## config.mk

```make
export PLATFORM = ihp-sg13g2
export DESIGN_NAME = duplicate_removal
export DESIGN_NICKNAME = d
export VERILOG_FILES = /design/src/rtl/dup_removal_pkg.sv /design/src/rtl/dup_match.sv /design/src/rtl/duplicate_removal.sv
export SDC_FILE = /design/constraint.sdc
export NUM_CORES = 1
export LEC_CHECK = 0
export CAP_MARGIN = 20
export CORE_ASPECT_RATIO = 0.8
export CORE_MARGIN = 20
export CORE_UTILIZATION = 50
export CTS_CLUSTER_DIAMETER = 50
export DETAILED_ROUTE_END_ITERATION = 8
export DONT_BUFFER_PORTS = 1
export GPL_TIMING_DRIVEN = 0
export PLACE_DENSITY_LB_ADDON = 0.25
export SLEW_MARGIN = 40
export SYNTH_ARGS = -nofsm -noshare
export SYNTH_HDL_FRONTEND = slang
export SYNTH_SLANG_ARGS = --single-unit
```

## constraint.sdc

```tcl
create_clock -name clk -period 1.8 [get_ports clk]
set_input_delay 0.36 -clock clk [delete_from_list [all_inputs] [get_ports clk]]
set_output_delay 0.36 -clock clk [all_outputs]
set_load 0.02 [all_outputs]
```

## src/rtl/dup_removal_pkg.sv

```systemverilog
// Shared types for the duplicate-removal block: FSM state encoding and count-width helper.
package dup_removal_pkg;

    typedef enum logic [1:0] {
        IDLE = 2'd0,
        SCAN = 2'd1,
        DONE = 2'd2
    } state_t;

    function automatic int cnt_w(input int n);
        return $clog2(n + 1);
    endfunction

endpackage

```

## src/rtl/dup_match.sv

```systemverilog
// Parallel compare of one element against the result slots that are currently occupied.
module dup_match
    import dup_removal_pkg::*;
#(
    parameter int N = 8,
    parameter int W = 8
) (
    input  logic [W-1:0]          elem,
    input  logic [W*N-1:0]        slots,
    input  logic [cnt_w(N)-1:0]   count,
    output logic                  hit
);

    always_comb begin
        hit = 1'b0;
        for (int i = 0; i < N; i++) begin
            if ((i < int'(count)) && (slots[W*i +: W] == elem)) begin
                hit = 1'b1;
            end
        end
    end

endmodule

```

## src/rtl/duplicate_removal.sv

```systemverilog
// Removes repeated values from an N-element vector, one element per cycle, keeping first-occurrence order.
// Optional dup_count output is enabled by defining DUPLICATE_REMOVAL_DUP_COUNT_EN.
module duplicate_removal
    import dup_removal_pkg::*;
#(
    parameter int N = 8,
    parameter int W = 8
) (
    input  logic                  clk,
    input  logic                  rst_n,
    input  logic                  in_valid,
    output logic                  in_ready,
    input  logic [W*N-1:0]        arr,
    output logic                  out_valid,
    output logic [W*N-1:0]        out,
    output logic [cnt_w(N)-1:0]   unique_count
`ifdef DUPLICATE_REMOVAL_DUP_COUNT_EN
    ,
    output logic [cnt_w(N)-1:0]   dup_count
`endif
);

    localparam int CW = cnt_w(N);
    localparam int IW = $clog2(N);

    state_t          state_q;
    state_t          state_d;
    logic [IW-1:0]   idx_q;
    logic [CW-1:0]   count_q;
    logic [CW-1:0]   count_d;
    logic [W*N-1:0]  arr_q;
    logic [W*N-1:0]  slots_q;
    logic [W*N-1:0]  slots_d;
    logic [W-1:0]    elem;
    logic            hit;
    logic            accept;
    logic            last;

    assign in_ready  = (state_q != SCAN);
    assign out_valid = (state_q == DONE);
    assign accept    = in_valid && in_ready;
    assign elem      = arr_q[W*idx_q +: W];
    assign last      = (idx_q == IW'(N - 1));

    dup_match #(
        .N (N),
        .W (W)
    ) u_match (
        .elem  (elem),
        .slots (slots_q),
        .count (count_q),
        .hit   (hit)
    );

    always_comb begin
        state_d = state_q;
        case (state_q)
            IDLE:    if (accept) state_d = SCAN;
            SCAN:    if (last)   state_d = DONE;
            DONE:    if (accept) state_d = SCAN;
            default: state_d = IDLE;
        endcase
    end

    // A miss appends the element at the next free slot; unused slots stay zero from the accept clear.
    always_comb begin
        slots_d = slots_q;
        count_d = count_q;
        if (!hit) begin
            slots_d[W*int'(count_q) +: W] = elem;
            count_d = count_q + CW'(1);
        end
    end

    always_ff @(posedge clk or negedge rst_n) begin
        if (!rst_n) begin
            state_q <= IDLE;
        end else begin
            state_q <= state_d;
        end
    end

    // Published result only changes on the final scan edge, so it holds through a following scan.
    always_ff @(posedge clk or negedge rst_n) begin
        if (!rst_n) begin
            arr_q        <= '0;
            slots_q      <= '0;
            count_q      <= '0;
            idx_q        <= '0;
            out          <= '0;
            unique_count <= '0;
        end else if (accept) begin
            arr_q   <= arr;
            slots_q <= '0;
            count_q <= '0;
            idx_q   <= '0;
        end else if (state_q == SCAN) begin
            slots_q <= slots_d;
            count_q <= count_d;
            idx_q   <= idx_q + IW'(1);
            if (last) begin
                out          <= slots_d;
                unique_count <= count_d;
            end
        end
    end

`ifdef DUPLICATE_REMOVAL_DUP_COUNT_EN
    always_ff @(posedge clk or negedge rst_n) begin
        if (!rst_n) begin
            dup_count <= '0;
        end else if (!accept && (state_q == SCAN) && last) begin
            dup_count <= CW'(N) - count_d;
        end
    end
`endif

endmodule

```

==> results.txt, run 1 <==
- Result of the run: finished, violations left
* Violations in the final reports: negative setup slack
* Max-fanout violation count: 0
- Number of warnings issued by yosys: 1
* Vias: 7741
- The first detailed-routing pass took 5 iterations.
- For this run, the slowest stage of the critical path takes 240 ps.
- TritonCTS created 41 clock buffers.
- Post-placement cell count: 1002
- Number of sinks on the clock net: 205
- Count of hold buffers inserted by post-cts repair: 0
* Maximum number of pins on one net before global-route repair: 206
- Fin worst setup slack: -639 ps
* Required time of the critical path: 1970 ps
- Final clock period utilization by the worst path: 136%
- In this design, the critical path's most frequently occurring cell is buf_8.
* Max-cap violations: 0
- Adding up every negative setup slack in the final design gives -66930 ps.
* Final min period: 2440 ps
* R2R setup slack: -640 ps
- For this block, the routed nets add up to 46200 um of wire.
* First-pass GRT wire length: 66400 um
- ANT nets after route: 0
* Mean Syn Cell Area: 20.2 um2
- The H-tree was split into 3 levels.
- Termination of the worst setup path: slots_q[24]
- Clock transition at the registers of the reported paths: 20 ps
- In this run the core area contains 45 standard-cell rows.
- Floorplan core area: 36800 um2
* Clock root buffer: buf_8
- Die area: 54900 um2
- The initial utilization of the core area, before any placement, comes to 51.1%.
- 137 I/O pins were placed.
* Post-synthesis sequential area ratio: 53.3%
- Primary FF master, synth: dfrbpq_1
- Of all nets on the critical path, the largest fanout is 8.
- Critical register-to-register path startpoint: idx_q[0]
- Data arrival time at the worst-slack endpoint: 2610 ps
- Worst slew margin relative to its limit: 81.2%
* Classification of the worst-slack hold path: input pin to asynchronous set/reset pin
- For the pin with the worst max-slew slack, the measured transition is 471 ps.
- Final Net Count: 1171
- Crit. End Element: flip-flop
- Number of well taps: 0
* RSZ-0062 raised after global routing: true
* Synthesized Nets: 1001
* Critical Setup Path Class: flip-flop to flip-flop
- After the first detailed-routing iteration, the DRC count stood at 475.
- Die Ht: 214 um
* Number of inserted diodes: 0
- The final count of hold timing violations is 0.
- Summed over all layers, the global routing overflow is 0.
* Crit path from: idx_q[0]
- TritonCTS built the clock tree.
- Placer congestion estimate: 0.513
- Layout-stage area growth over the synthesis result: 24.0%
- Synthesis produced 934 cells.
* Layout cell share with drive strength beyond 1: 19.2%
- After detailed routing, the average wire length per cell comes to 41.2 um.
- The later pin in the worst-skew pair is clocked with a latency of 300 ps.
- The worst setup path is launched from a flip-flop.
* FMAX: 410 MHz
- Initial antenna violation count: 0
- Number of port buffers: 0
* Via count of the first global-routing pass: 8123
* Routed via count divided by cell count: 6.91
- Register-to-Register Path Depth: 20
* Worst path slowest cell: mux4_1
- Capturing point of the worst reg2reg path: slots_q[24]
- Count of unresolved DRC violations after routing: 0
- Counting distinct cell types in the post-synthesis netlist gives 30.
* Detailed placer's ending HPWL: 32700 um
- Setup violations remaining at the end of the flow were counted as 120.
- Final std cells w/o fill: 1121
- Counting the fill cells in the layout gives 1676.
* Slew Viols, Final: 0
- Final core utilization: 63.4%
- Measured along the x axis, the die boundary spans 257 um.
- Number of buffers on the longest clock path: 3
* Cell-by-cell listing of the critical path: buf_16, buf_16, buf_16, buf_1, mux4_1, mux2_2, buf_8, buf_8, xnor2_1, nand4_1, nor4_2, nor3_2, buf_8, nand4_1, buf_4, buf_8, buf_16, buf_8, nor3_1, a21o_1
* Synth Register Bits: 205
- Combined global-route utilization of all metal layers: 11.0%
* Clock Skew: 10.1 ps
- In this run the cell area of the synthesized design comes to 18800 um2.
==> cell usage in the layout (no fill, tap or decap), types with 14 or more instances in the layout <==
cell type / Yosys / final
inv_1: 45 / 47
nand3_1: 44 / 44
mux2_1: 163 / 161
buf_2: 15 / 35
a22oi_1: 27 / 27
buf_8: 4 / 62
dfrbpq_1: 205 / 204
nor3_1: 22 / 18
nand2_1: 49 / 39
nor2_1: 21 / 18
and2_1: 24 / 24
xor2_1: 14 / 14
o21ai_1: 45 / 45
nand4_1: 16 / 16
a21oi_1: 24 / 18
buf_16: 1 / 52
nand2b_1: 26 / 25
buf_4: 17 / 16
a21o_1: 29 / 29
xnor2_1: 51 / 51
buf_1: 48 / 96
==> cell type report <==
cell class / count / area, um2 / area share [%]
plain buffers: 77 / 1040 / 4.44
clock buffers: 49 / 1900 / 8.12
clock inverters: 11 / 81.6 / 0.350
inverters: 45 / 247 / 1.06
multi-input cells: 599 / 7910 / 33.9
flip-flops and latches: 205 / 10000 / 43.0
repair buffers: 135 / 2140 / 9.15
==> routing by layer <==
metal | wire length (um) | share of wire (%) | vias up | global-route usage [%]
Metal1 | - | - | 3776 | -
Metal3 | 22200 | 48 | 248 | 19.2
Metal4 | 1590 | 3.4 | 31 | 0.384
Metal5 | 628 | 1.4 | - | 0.448
Metal2 | 21700 | 47 | 3686 | 24.6
==> logic make-up after synthesis <==
family          Yosys count  synth area share, %
simple gates            235                 11.1
flops                   205                 53.3
mux                     173                 17.7
buf+inv                 130                 5.93
compound gates          126                 6.91
xor+xnor                 65                 5.01
==> flip-flops by register name, summed over array words and instances, names as in the netlist <==
signal / count
idx_q: 3
out: 64
state_q: 2
unique_count: 4
slots_q: 64
arr_q: 64
count_q: 4
==> synth_stat cells, types with 3 or more instances <==
library cell  instances  area [um2]
a21o_1               29         368
a22oi_1              27         293
nand4_1              16         174
or2_1                 3        27.2
nor4_1               12         131
nand2b_1             26         236
nor2b_1              11        99.8
dfrbpq_1            205       10000
buf_4                17         247
nand2_1              49         356
o21ai_1              45         408
nand3_1              44         399
a21oi_1              24         218
buf_2                15         136
nor2_1               21         152
mux2_1              163        2960
xor2_1               14         203
or4_1                 3        43.5
and2_1               24         218
nor3_1               22         200
buf_8                 4        94.3
buf_1                48         348
mux4_1               10         381
inv_1                45         245
xnor2_1              51         740
==> worst max-delay path, delay by kind of cell, from the launching register on <==
family | cells | cell delay, ps
buffers and inverters | 11 | 980
AO/OA/AOI/OAI | 1 | 110
XOR/XNOR | 1 | 90
AND/OR/NAND/NOR | 5 | 530
flip-flops | 1 | 210
multiplexers | 2 | 400
==> worst min path at each step <==
stage                      startpoint        to  slack (ps)  cells past startpoint
final                           rst_n   out[11]         200                      0
after global routing           arr[8]  arr_q[8]         150                      1
after CTS                      arr[8]  arr_q[8]         170                      1
after detailed placement  slots_q[41]   out[41]         290                      2
after global placement    slots_q[46]   out[46]         290                      2
after floorplan           slots_q[46]   out[46]         270                      2
==> through the flow <==
stage / hold WS (ps) / cell area [um2] / setup WS (ps)
6_report: 196 / 23300 / -639
5_1_grt: 151 / 23300 / -780
4_1_cts: 171 / 23000 / -695
3_5_place_dp: 292 / 19500 / -1880
3_3_place_gp: 291 / 19000 / -612
2_1_floorplan: 271 / 19000 / -130
==> what timing repair did <==
item,in CTS,in global routing
setup buffers,62,17
pin swaps,65,31
resized for setup,165,43
endpoints found under the setup margin,170,185
Power of run 1 is not shown: default switching activity piles up to over one toggle a cycle in this logic, so the estimate is an artifact.
==> run 2, diff against run 1 <==
SETUP_SLACK_MARGIN = 0.3   (was not set)
==> run 2 against run 1 <==
Against the previous run: the run still ends with negative setup slack unresolved; register-to-register slack worse by 350 ps; non-clock buffer count up 44; count of clock-buffer cells in the layout rose by 4; die area unchanged; flip-flop and latch count unchanged; hold slack lost 13 ps; clock skew fell by 0.72 ps; utilization is 4.5 points higher; via count rose by 7.0%; sequential share of layout area is 2.9 points lower; largest cell class unchanged; highest routed layer unchanged.
==> results.txt, run 2 (synthesis gave the netlist of run 1 again) <==
* Number of port buffers: 0 (unchanged)
- Crit. End Element: flip-flop
* Slew Viols, Final: 0 (unchanged)
- The final worst clock skew came to 9.34 ps (-0.717 ps).
* Critical register-to-register path startpoint: idx_q[0]
- The headroom to the max-slew limit is 81.6% (+0.40 points).
* Number of inserted diodes: 0 (unchanged)
- Layout cell share with drive strength beyond 1: 21.9% (+2.7 points)
- Cell repeated most along the worst path: buf_2
- The number of buffers between clock root and the deepest sink came to 3 (unchanged).
- The total length of routed wires was 49100 um (+6.3%).
* Maximum number of pins on one net before global-route repair: 206 (unchanged)
- Placer congestion estimate: 0.515 (+0.27%)
* Clock buffers created by TritonCTS: 42 (+2.4%)
- The largest stage delay on the critical path was 240 ps (about the same).
* Final clock period utilization by the worst path: 155% (+19 points)
* Count of hold buffers inserted by post-cts repair: 0 (unchanged)
- The area of the die was 54900 um2 (unchanged).
- Crit path from: idx_q[0]
- Routed WL per cell: 41.9 um (+1.6%)
- Layout-stage area growth over the synthesis result: 32.8%
* Die Ht: 214 um (unchanged)
* Final std cells w/o fill: 1173 (+4.6%)
* Maximum level of the CTS H-tree: 3 (unchanged)
- Most frequent cells in the layout: dfrbpq_1, mux2_1, buf_1
- The number of DRC violations after detailed routing was 0 (unchanged).
- Via count of the first global-routing pass: 8483 (+4.4%)
* Clock latency on the worst-skew pair: 310 ps (about the same)
* Hold violation count in the final report: 0 (unchanged)
* Number of well taps: 0 (unchanged)
- Clock root buffer: buf_8
* CTS tree: built
* Critical path buffers and inverters: 15 (+4)
- The global-route usage over all layers was 11.5% (+0.50 points).
- Max-cap violations: 0 (unchanged)
- The signal on the critical path passes through buf_8, buf_16, buf_8, buf_16, mux4_1, buf_2, buf_4, xnor2_1, nand3_1, nor4_2, buf_2, buf_2, buf_2, buf_2, buf_2, buf_8, nor3_2, buf_2, buf_8, o21ai_1, buf_4, nand2_2, o21ai_1.
* Post-placement cell count: 1002 (unchanged)
- The setup path with the least slack is of type flip-flop to flip-flop.
- Violations in the final reports: negative setup slack
* Leading registers by flop count: arr_q x64, out x64, slots_q x64
* First-pass GRT wire length: 69500 um (+4.6%)
- Classification of the worst-slack hold path: input pin to flip-flop
* Largest delay contributor family on the critical path: buffers and inverters
- The worst-case hold slack is 183 ps (-13.3 ps).
- The initial antenna violation count was 0 (unchanged).
- Chip Width: 257 um (unchanged)
- The maximum fanout count along the critical path came to 8 (unchanged).
* Element type at the critical path start: flip-flop
- Clock transition at the registers of the reported paths: 20 ps (about the same)
* Site Rows: 45 (unchanged)
* Result of the run: finished, violations left
- Max-fanout violation count: 0 (unchanged)
- The CTS sink count was 205 (unchanged).
- The actual transition at the worst max-transition pin was 461 ps (-10.0 ps).
- Required time of the critical path: 1950 ps (-20 ps)
* Final min period: 2790 ps (+347 ps)
* Floorplan core area: 36800 um2 (unchanged)
- Final Net Count: 1216 (+3.8%)
- Length of the first detailed-routing pass in iterations: 5 (unchanged)
- For this design, the slowest cell found on the critical path is nor4_2.
* RSZ-0062 raised after global routing: true
- The detailed router's first-iteration violation count was 621 (+31%).
- The via count is 8280 (+7.0%).
* Starting utilization of the core area: 51.1% (unchanged)
- The fmax came to 359 MHz (-12%).
* HP Start: arr[28]
- The via density per instance is 7.06 (+2.2%).
- Total congestion overflow: 0 (unchanged)
- Most common library cell in the layout ignoring fill and taps: dfrbpq_1
* Fin worst setup slack: -987 ps (-347 ps)
- I/O pins: 137 (unchanged)
- Final setup fails: 121 (+0.83%)
- Detailed placer's ending HPWL: 32600 um (-0.40%)
* ANT nets after route: 0 (unchanged)
* Data arrival time at the worst-slack endpoint: 2940 ps (+330 ps)
run 2: cell count changes in the layout (fill, tap and decap cells not counted), sizes merged:
cell / previous run / this run
buf: 261 / 309
inv: 56 / 60
run 2: timing repair:
action / CTS / global route
cloned: 0 / 0
setup buffers: 78 / 25
resized for setup: 272 / 49
endpoints found under the hold margin: 0 / 0
pin swaps: 78 / 17
setup endpoints to repair: 192 / 186
run 2: final cells by class:
| cell class | instances | area (um2) |
|---|---|---|
| Buffer | 85 | 1590 |
| Clock buffer | 53 | 2140 |
| Clock inverter | 15 | 134 |
| Fill cell | 1521 | 11800 |
| Inverter | 45 | 274 |
| Multi-Input combinational cell | 599 | 7910 |
| Sequential cell | 205 | 10000 |
| Timing Repair Buffer | 171 | 2920 |
run 2: worst paths after layout:
| kind | to | slack [ps] | depth (start not counted) |
|---|---|---|---|
| max | slots_q[13] | -990 | 23 |
| min | arr_q[28] | 180 | 1 |
| max reg2reg | slots_q[13] | -990 | 23 |
| min reg2reg | out[41] | 290 | 2 |
| max in group asynchronous | arr_q[13] | 1410 | 0 |
| min in group asynchronous | out[11] | 190 | 0 |
run 2: per-stage QoR:
| stage | cell area [um2] | utilization (%) | TNS [ps] | worst slack, ps |
|---|---|---|---|---|
| 2_1_floorplan | 19000 | - | -6520 | -130 |
| 3_3_place_gp | 19000 | 51.7 | -57860 | -607 |
| 3_5_place_dp | 19500 | 53.1 | -204160 | -1870 |
| 4_1_cts | 24500 | 66.4 | -88430 | -838 |
| 5_1_grt | 25000 | 67.9 | -115160 | -1060 |
| 6_report | 25000 | 67.9 | -102360 | -987 |
run 2: worst register-to-register path: cells and delay by family, from the launching register on:
kind	cells	stage delay (ps)
buffers and inverters	15	1470
multiplexers	1	230
AND/OR/NAND/NOR	4	490
flip-flops	1	180
XOR/XNOR	1	110
AO/OA/AOI/OAI	2	160
run 2: metal layers:
layer	track usage, %	vias up	routed length [um]
Metal5	0.227	-	286
Metal2	25.9	3971	22700
Metal4	0.880	18	3020
Metal1	-	3886	-
Metal3	19.8	405	23100
Power of run 2 is left out for the same reason.
==> run 3, diff against run 2 <==
CORE_ASPECT_RATIO = 1.5   (was 0.8)
GPL_ROUTABILITY_DRIVEN = 1   (was not set)
==> run 3 against run 2 <==
Against the previous run: the flow still finishes with violations (negative setup slack); largest cell class unchanged; critical path depth decreased by 2; hold slack improved by 6.2 ps; final area decreased by 5.0%; maximum frequency increased by 9.2%; count of clock-buffer cells in the layout decreased by 19; non-clock buffer count decreased by 28; via count decreased by 3.4%.
==> results.txt, run 3 (synthesis gave the netlist of run 1 again) <==
- Max-fanout violation count: 0 (unchanged)
- The area of the core region is 37000 um2 (+0.51%).
- Routed WL per cell: 40.0 um (-4.5%)
* Slew Viols, Final: 0 (unchanged)
* Largest delay contributor family on the critical path: buffers and inverters
- Data arrival time at the worst-slack endpoint: 2730 ps (-210 ps)
- Clock latency on the worst-skew pair: 300 ps (about the same)
- The buffers plus inverters on the worst setup path was 12 (-3).
- Final std cells w/o fill: 1122 (-4.3%)
- Leading registers by flop count: arr_q x64, out x64, slots_q x64
* Classification of the worst-slack hold path: input pin to flip-flop
- The post-route fraction of the period consumed by the critical path came to 142% (-13 points).
- The number of nets in the layout is 1179 (-3.0%).
- Placement Setup Slack: -1870 ps (+2.64 ps)
- Die area: 55100 um2 (+0.41%)
- Number of inserted diodes: 0 (unchanged)
- The global-route wire length before repair is 63400 um (-8.7%).
* Cell repeated most along the worst path: buf_16
* Initial antenna violation count: 0 (unchanged)
- The setup TNS after final layout was -82080 ps (+20280 ps).
- The height of the die was 278 um (+30%).
* Placer congestion estimate: 0.547 (+6.2%)
- By startpoint and endpoint, the worst setup path is classified as flip-flop to flip-flop.
- The via density per instance came to 7.13 (+1.0%).
- Post-placement cell count: 1002 (unchanged)
- CTS placed an instance of buf_8 at the clock tree root.
* Chip Width: 198 um (-23%)
- Starting utilization of the core area: 50.9% (-0.26 points)
- Combined global-route utilization of all metal layers: 10.4% (-1.1 points)
- Maximum level of the CTS H-tree: 2 (-1)
- The well tap count came to 0 (unchanged).
- Hold violation count in the final report: 0 (unchanged)
- The fmax came to 392 MHz (+9.2%).
- The TritonCTS buffer count came to 33 (-21%).
- Layout-stage area growth over the synthesis result: 26.1%
- I/O pins: 137 (unchanged)
- The slowest stage of the critical path is the mux4_1 cell.
* Crit Path Max Fanout: 8 (unchanged)
- Maximum number of pins on one net before global-route repair: 206 (unchanged)
* Iteration-0 DRC count of the detailed router: 624 (+0.48%)
- The row count came to 62 (+38%).
- Via count of the first global-routing pass: 7849 (-7.5%)
- The via count was 8000 (-3.4%).
- Count of unresolved DRC violations after routing: 0 (unchanged)
- Final wirelength: 44800 um (-8.7%)
* Filler Cells Inserted: 1607 (+5.7%)
- Crit. End Element: flip-flop
* Cell-by-cell listing of the critical path: buf_8, buf_16, buf_16, buf_16, mux2_1, mux4_1, buf_8, buf_16, buf_16, xnor2_1, nand4_1, nor4_2, nor3_2, buf_4, buf_8, nand4_1, buf_2, buf_8, buf_16, mux2_1, mux2_1
* Most common library cell in the layout ignoring fill and taps: dfrbpq_1
- ANT nets after route: 0 (unchanged)
* Fin worst setup slack: -751 ps (+235 ps)
* Final core utilization: 64.2% (-3.7 points)
* Most frequent cells in the layout: dfrbpq_1, mux2_1, buf_1
- Element type at the critical path start: flip-flop
* CTS tree: built
- Final setup fails: 120 (-0.83%)
* Clock transition at the registers of the reported paths: 30 ps (about the same)
* Layout cell share with drive strength beyond 1: 20.2% (-1.7 points)
- The largest stage delay on the critical path is 260 ps (+20 ps).
* Worst slew margin relative to its limit: 82.0% (+0.41 points)
* Max-cap violations: 0 (unchanged)
- Slew at the pin closest to its max-slew limit: 451 ps (-10.4 ps)
- The detailed-routing iteration count for the pre-antenna-repair pass came to 5 (unchanged).
* Detailed placer's ending HPWL: 31400 um (-3.8%)
- The remaining global-route overflow came to 0 (unchanged).
* RSZ-0062 raised after global routing: true
- Final min period: 2550 ps (-235 ps)
* Number of port buffers: 0 (unchanged)
- Clock Skew: 7.23 ps (-2.11 ps)
- The flow ran to the end, but the final reports show violations.
- The critical path data required time is 1980 ps (+30 ps).
- Violations in the final reports: negative setup slack
- The number of buffers between clock root and the deepest sink was 3 (unchanged).
* Number of sinks on the clock net: 205 (unchanged)
## run 3: cell types whose count changed in the layout (fill, tap and decap cells not counted), sizes merged
cell	delta
inv	-4
buf	-47
## run 3: cell type report
class                      count  area (um2)  share of cell area, %
inverter                      45         274                   1.15
multi-input combinational    599        7930                   33.4
timing repair buffer         143        2530                   10.7
clock inverter                11        68.9                  0.290
buffer                        85        1500                   6.31
sequential                   205       10000                   42.3
clock buffer                  34        1410                   5.94
## run 3: routing by layer
metal / GRT usage (%) / wire, um / part of all wire [%]
Metal5: 0 / 65 / 0.14
Metal2: 27.3 / 23100 / 52
Metal4: 0.660 / 3220 / 7.2
Metal3: 15.2 / 18500 / 41
## run 3: per-stage QoR
| step | hold slack (ps) | area, um2 |
|---|---|---|
| floorplan | 271 | 19000 |
| global placement | 290 | 19000 |
| detailed placement | 297 | 19500 |
| CTS | 166 | 23100 |
| global route | 151 | 23800 |
| finish | 189 | 23800 |
## run 3: path summary, 6_finish.rpt
check                             from          end  slack, ps  depth (start not counted)
max in group asynchronous        rst_n  slots_q[31]       1400                          0
min                            arr[51]    arr_q[51]        190                          1
min reg2reg                slots_q[45]      out[45]        310                          2
min in group asynchronous        rst_n     arr_q[0]        200                          0
max                           idx_q[0]      out[60]       -750                         21
max reg2reg                   idx_q[0]      out[60]       -750                         21
## run 3: repair_timing
item	in CTS	in global routing
resized for setup	241	58
setup endpoints to repair	192	191
setup buffers	51	24
hold buffers	0	0
pin swaps	61	34
## run 3: worst reg2reg max path: cells and delay by family, from the launching register on
kind | cells | stage delay [ps]
mux | 4 | 680
buf+inv | 12 | 980
flops | 1 | 190
simple gates | 4 | 500
xor+xnor | 1 | 80
Power of run 3 is left out for the same reason.
